===== src/rtl/display_field_sel.sv =====
`default_nettype none
// ============================================================================
// Module      : display_field_sel
// Description : Frame-synchronous field selector feeding the VGA text
//               interface. Chooses date/timer fields by display mode and
//               captures them into a snapshot only at VGA frame boundaries
//               (vsync falling edge) or on force_update.
//               Optional cursor blink mask enabled by macro DISPLAY_BLINK_EN.
// Revision    : 1.0 - initial release
// ============================================================================
module display_field_sel #(
    parameter int FIELD_W      = 8,
    parameter int NUM_DATE     = 8,
    parameter int NUM_TIMER    = 3,
    parameter int NORMAL_ROT   = 1,
    parameter int CUR_W        = 4,
    parameter int BLINK_FRAMES = 30
) (
    input  logic                                      clk,
    input  logic                                      reset,
    input  logic                                      vsync,
    input  logic                                      mode_write,
    input  logic                                      mode_crono,
    input  logic                                      mode_cr_activo,
    input  logic                                      freeze,
    input  logic                                      force_update,
    input  logic [(NUM_DATE+NUM_TIMER)*FIELD_W-1:0]   live_fields,
    input  logic [NUM_DATE*FIELD_W-1:0]               edit_fields,
    input  logic [NUM_TIMER*FIELD_W-1:0]              edit_timer,
    input  logic [CUR_W-1:0]                          cursor_idx,
    output logic [(NUM_DATE+NUM_TIMER)*FIELD_W-1:0]   field_out,
    output logic [1:0]                                mode_out,
    output logic                                      frame_tick,
    output logic [NUM_DATE+NUM_TIMER-1:0]             blank_mask
);

    localparam int TOTAL = NUM_DATE + NUM_TIMER;
    // Rotation folded into 0..TOTAL-1 so negative/oversized values still work
    localparam int ROT_MOD = ((NORMAL_ROT % TOTAL) + TOTAL) % TOTAL;

    localparam logic [1:0] MODE_NORMAL    = 2'd0;
    localparam logic [1:0] MODE_WRITE     = 2'd1;
    localparam logic [1:0] MODE_CRONO     = 2'd2;
    localparam logic [1:0] MODE_CR_ACTIVO = 2'd3;

    logic                    r_vs_s1;
    logic                    r_vs_s2;
    logic                    r_vs_d;
    logic                    w_boundary;
    logic                    w_load;
    logic [1:0]              w_mode_sel;
    logic [TOTAL*FIELD_W-1:0] w_sel;

    // Source field index for normal mode: out[i] = live[(i - ROT) mod TOTAL]
    function automatic int norm_src(input int idx);
        return (idx + TOTAL - ROT_MOD) % TOTAL;
    endfunction

    // Mode priority: write > crono > cr_activo > normal
    always_comb begin
        w_mode_sel = MODE_NORMAL;
        if (mode_write)
            w_mode_sel = MODE_WRITE;
        else if (mode_crono)
            w_mode_sel = MODE_CRONO;
        else if (mode_cr_activo)
            w_mode_sel = MODE_CR_ACTIVO;
    end

    // Field selection for the mode that would be captured at this edge
    always_comb begin
        w_sel = '0;
        for (int i = 0; i < NUM_DATE; i++) begin
            case (w_mode_sel)
                MODE_WRITE:  w_sel[i*FIELD_W +: FIELD_W] = edit_fields[i*FIELD_W +: FIELD_W];
                MODE_NORMAL: w_sel[i*FIELD_W +: FIELD_W] = live_fields[norm_src(i)*FIELD_W +: FIELD_W];
                default:     w_sel[i*FIELD_W +: FIELD_W] = live_fields[i*FIELD_W +: FIELD_W];
            endcase
        end
        for (int j = 0; j < NUM_TIMER; j++) begin
            case (w_mode_sel)
                MODE_CRONO:     w_sel[(NUM_DATE+j)*FIELD_W +: FIELD_W] = edit_timer[j*FIELD_W +: FIELD_W];
                MODE_CR_ACTIVO: w_sel[(NUM_DATE+j)*FIELD_W +: FIELD_W] = live_fields[(NUM_DATE+j)*FIELD_W +: FIELD_W];
                default:        w_sel[(NUM_DATE+j)*FIELD_W +: FIELD_W] = '0;
            endcase
        end
    end

    // vsync synchroniser plus delay flop for falling-edge detect; idles high
    always_ff @(posedge clk or negedge reset) begin
        if (!reset) begin
            r_vs_s1 <= 1'b1;
            r_vs_s2 <= 1'b1;
            r_vs_d  <= 1'b1;
        end else begin
            r_vs_s1 <= vsync;
            r_vs_s2 <= r_vs_s1;
            r_vs_d  <= r_vs_s2;
        end
    end

    assign w_boundary = r_vs_d & ~r_vs_s2;
    // A boundary suppressed by freeze is simply lost, never queued
    assign w_load     = (w_boundary & ~freeze) | force_update;

    // Snapshot registers: load on frame boundary or forced update, else hold
    always_ff @(posedge clk or negedge reset) begin
        if (!reset) begin
            field_out  <= '0;
            mode_out   <= MODE_NORMAL;
            frame_tick <= 1'b0;
        end else begin
            frame_tick <= w_load;
            if (w_load) begin
                field_out <= w_sel;
                mode_out  <= w_mode_sel;
            end
        end
    end

`ifdef DISPLAY_BLINK_EN
    localparam int CNT_W = (BLINK_FRAMES > 1) ? $clog2(BLINK_FRAMES) : 1;
    localparam logic [CNT_W-1:0] CNT_LAST = CNT_W'(BLINK_FRAMES - 1);

    logic [CNT_W-1:0] r_blink_cnt;
    logic             r_blink_phase;
    logic             w_blink_mode;
    logic [TOTAL-1:0] w_cursor_mask;

    assign w_blink_mode = (w_mode_sel == MODE_WRITE) | (w_mode_sel == MODE_CRONO);

    // One-hot of the cursor position; out-of-range cursor gives all zeros
    always_comb begin
        w_cursor_mask = '0;
        for (int i = 0; i < TOTAL; i++)
            w_cursor_mask[i] = (cursor_idx == CUR_W'(i));
    end

    // Blink frame counter/phase; mask shows the phase held before this load's advance
    always_ff @(posedge clk or negedge reset) begin
        if (!reset) begin
            r_blink_cnt   <= '0;
            r_blink_phase <= 1'b0;
            blank_mask    <= '0;
        end else if (w_load) begin
            if (w_blink_mode) begin
                blank_mask <= r_blink_phase ? w_cursor_mask : '0;
                if (r_blink_cnt == CNT_LAST) begin
                    r_blink_cnt   <= '0;
                    r_blink_phase <= ~r_blink_phase;
                end else begin
                    r_blink_cnt <= r_blink_cnt + 1'b1;
                end
            end else begin
                r_blink_cnt   <= '0;
                r_blink_phase <= 1'b0;
                blank_mask    <= '0;
            end
        end
    end
`else
    logic unused_blink;

    assign blank_mask   = '0;
    assign unused_blink = ^{cursor_idx, BLINK_FRAMES[0]};
`endif

endmodule
`default_nettype wire


===== config.mk =====
export PLATFORM = asap7
export DESIGN_NAME = display_field_sel
export DESIGN_NICKNAME = d
export VERILOG_FILES = /design/src/rtl/display_field_sel.sv
export SDC_FILE = /design/constraint.sdc
export NUM_CORES = 1
export LEC_CHECK = 0
export BUFFER_PORTS_ARGS = -buffer_cell BUFx2_ASAP7_75t_R
export CAP_MARGIN = 10
export CORE_ASPECT_RATIO = 1.2
export CORE_MARGIN = 2
export CORE_UTILIZATION = 40
export CORNER = BC
export DETAILED_ROUTE_END_ITERATION = 8
export HOLD_SLACK_MARGIN = 8.0
export PLACE_DENSITY = 0.66
export SKIP_CTS_REPAIR_TIMING = 1
export SLEW_MARGIN = 20
export SYNTH_ARGS = -nofsm -noshare
export SYNTH_HDL_FRONTEND = slang
export SYNTH_SLANG_ARGS = --single-unit
export TNS_END_PERCENT = 50

===== constraint.sdc =====
# times in ps, capacitances in fF
create_clock -name clk -period 290 [get_ports clk]
set_input_delay 29 -clock clk [delete_from_list [all_inputs] [get_ports clk]]
set_output_delay 29 -clock clk [all_outputs]
set_load 5 [all_outputs]

==> impl_summary.txt <==
----------------------------------------------------
[Outcome]
  Result of the run ... finished clean

[Floorplanning]
  # rows ... 67
  Standard cell core area ... 277 µm²
  Overall die height ... 22.5 µm
  Number of I/O pins ... 290
  Starting utilization of the core area ... 41.1%
  Die area ... 437 µm²
  Width of the die ... 19.4 µm

[Timing]
  Final critical-path required period ... 223 ps
  Setup clock skew after layout ... 3.66 ps
  Final Setup Violations ... 0
  Worst slew margin relative to its limit ... 46.0%
  Final count of hold timing violations ... 0
  Actual slew at the worst max-slew pin ... 173 ps
  Sum of negative setup slack ... 0 ps
  Total count of max-transition violations in the final report ... 0
  Share of the clock period used by the worst path after layout ... 76.9%
  Worst hold slack after final layout ... 14.8 ps
  Setup repair after global routing missed its margin ... false
  Maximum achievable frequency ... 4480 MHz

[Route]
  Wire length on M2 ... 1.18 mm
  Total M3 wirelength after detailed routing ... 1.68 mm
  Number of nets still failing antenna checks after routing ... 0
  Via count of the routed design ... 9438
  Highest routing layer actually used ... M5
  Remaining design rule violation count ... 0
  Initial DRC Count ... 165
  Total Routed Length ... 3.59 mm
  Average routed wire per standard cell ... 2.66 µm
  Length of routed M4 wiring ... 414 µm
  Pre-Repair DR Iteration Count ... 4
  Via/cell ratio ... 6.99

[Finish]
  Total area of sequential cells ... 35.6 µm²
  Fill cell instance count of the final layout ... 1412
  Fraction of final layout cells with drive strength greater than 1 ... 71.7%
  Leading cell types in the layout, fill and taps excluded ... BUFx2_ASAP7_75t_R (460), DFFASRHQNx1_ASAP7_75t_R (94), TIEHIx1_ASAP7_75t_R (94)
  Diode insertion count for antenna repair ... 0
  Area added between synthesis and finish ... 32.8%
  Non-Filler Cell Area, Final ... 151 µm²
  Area occupied by multi-input gates ... 65.9 µm²
  Most common library cell in the layout ignoring fill and taps ... BUFx2_ASAP7_75t_R
  Final layout net count ... 1400

[Placement]
  Number of I/O port buffers ... 274
  Placed Instance Area ... 137 µm²
  HPWL Detailed ... 2.56 mm
  GP Congestion ... 0.576

[Run]
  Max Cap Violations ... 0

[Hold path]
  Class of the tightest hold or removal check ... in -> async

[Power]
  Power density over the cells ... 9890 nW/µm²
  Design Power ... 1.50 mW
  Static leakage ... 68.1 nW
  IR drop worst, VDD ... 2800 µV

[Global routing]
  Via count of the first global-routing pass ... 8070
  Wire length of the first global-routing pass ... 4.96 mm
  Overflow left after global routing ... 0
  Pin count of the biggest net entering global routing ... 79
  All-layer global routing usage ... 9.14%

[Critical path]
  Worst reg2reg startpoint ... r_vs_d
  Maximum fanout along the worst path ... 66
  Data arrival time of the worst path ... 260 ps
  Data required time at the worst endpoint ... 327 ps
  Critical Path Sink Type ... flop
  Critical path startpoint category ... flop
  Critical path class ... reg -> reg
  Worst Setup SP ... r_vs_d

[Clock tree]
  Number of sinks handled by clock tree synthesis ... 94
  Clock Tree Root ... BUFx4_ASAP7_75t_R
  Later-pin clock latency in the skew report ... 50 ps
  Maximum level of the CTS H-tree ... 3
  Clock tree buffer depth ... 2
  Inserted Clock Buffers ... 9
  CTS clk-pin slew, worst paths ... 22 ps
  TritonCTS clock tree ... done

[Synth]
  #FFs+latches synth ... 94
  Average instance area after synthesis ... 0.159 µm²
  Cell count after synthesis ... 717
  Distinct cells, synth ... 22
  YS warnings ... 1
  Area of the mapped netlist ... 114 µm²
  Sequential-to-total area share from yosys stat ... 31.2%

----------------------------------------------------
[Yosys cell counts, drive strengths merged]
cell type / number / area [µm²]
AND3: 24 / 2.10
AND4: 24 / 2.45
AO21: 2 / 0.175
AO211: 88 / 20.5
AO31: 64 / 14.9
AOI21: 1 / 0.117
BUF: 98 / 8.21
DFFASRHQN: 94 / 35.6
INV: 97 / 4.32
NOR2: 2 / 0.175
OA21: 65 / 6.63
OA211: 66 / 7.70
OA31: 24 / 5.25
OR2: 66 / 5.77
TIEHI: 1 / 0.0437
TIELO: 1 / 0.0437
[critical path, stage by stage, from the launching register on]
cell and delay (ps):
DFFASRHQNx1_ASAP7_75t_R 47, OR2x2_ASAP7_75t_R 18, BUFx3_ASAP7_75t_R 47, OA211x2_ASAP7_75t_R 38
AO31x2_ASAP7_75t_R 18, BUFx2_ASAP7_75t_R 13
[worst paths after layout]
check	endpoint	slack, ps	depth (start not counted)
min reg2reg	r_vs_s2	31	1
min in group clk	field_out[64]	15	4
min	field_out[5]	15	3
max in group asynchronous	field_out[50]	207	4
max reg2reg	field_out[31]	67	5
max	field_out[31]	67	5
[cell families (layout without fill, tap and decap cells)]
family	count (synthesis)	after routing	synth area share, %
buffers and inverters	195	592	11.0
other	2	105	0.0767
AOI/OAI and AO/OA	310	310	48.5
DFF	94	94	31.2
and+or+nand+nor	116	116	9.20
[cell type report]
| class | count | area share (%) |
|---|---|---|
| Clock buffer | 13 | 0.905 |
| Clock inverter | 3 | 0.144 |
| Inverter | 97 | 2.86 |
| Multi-Input combinational cell | 426 | 43.5 |
| Sequential cell | 94 | 23.5 |
| Tap cell | 134 | 2.58 |
| Tie cell | 105 | 3.03 |
| Timing Repair Buffer | 479 | 23.5 |
[routing by layer]
metal,global-route usage [%],vias up
M7,0,-
M6,0,0
M5,6.05,0
M4,4.42,199
M3,16.7,689
M2,18.0,5084
M1,-,3466
[where the power goes]
| group | total (mW) | internal (mW) | switching (mW) |
|---|---|---|---|
| clock network | 0.288 | 0.116 | 0.172 |
| registers | 0.481 | 0.464 | 0.0176 |
| logic | 0.729 | 0.352 | 0.376 |
| total | 1.50 | 0.932 | 0.565 |
[metrics by stage]
stage | util (%) | worst slack [ps] | instances
2_1_floorplan | - | 123 | 820
3_3_place_gp | 49.2 | 92.2 | 1152
3_5_place_dp | 49.2 | 92.0 | 1152
4_1_cts | 49.8 | 87.9 | 1168
5_1_grt | 54.6 | 62.6 | 1351
6_report | 54.6 | 67.0 | 1351
[sequential cells by signal, indices dropped and copies added (netlist names)]
name	cells
frame_tick	1
field_out	88
mode_out	2
r_vs_d	1
r_vs_s2	1
r_vs_s1	1
Power figures use the tool's default switching activity.
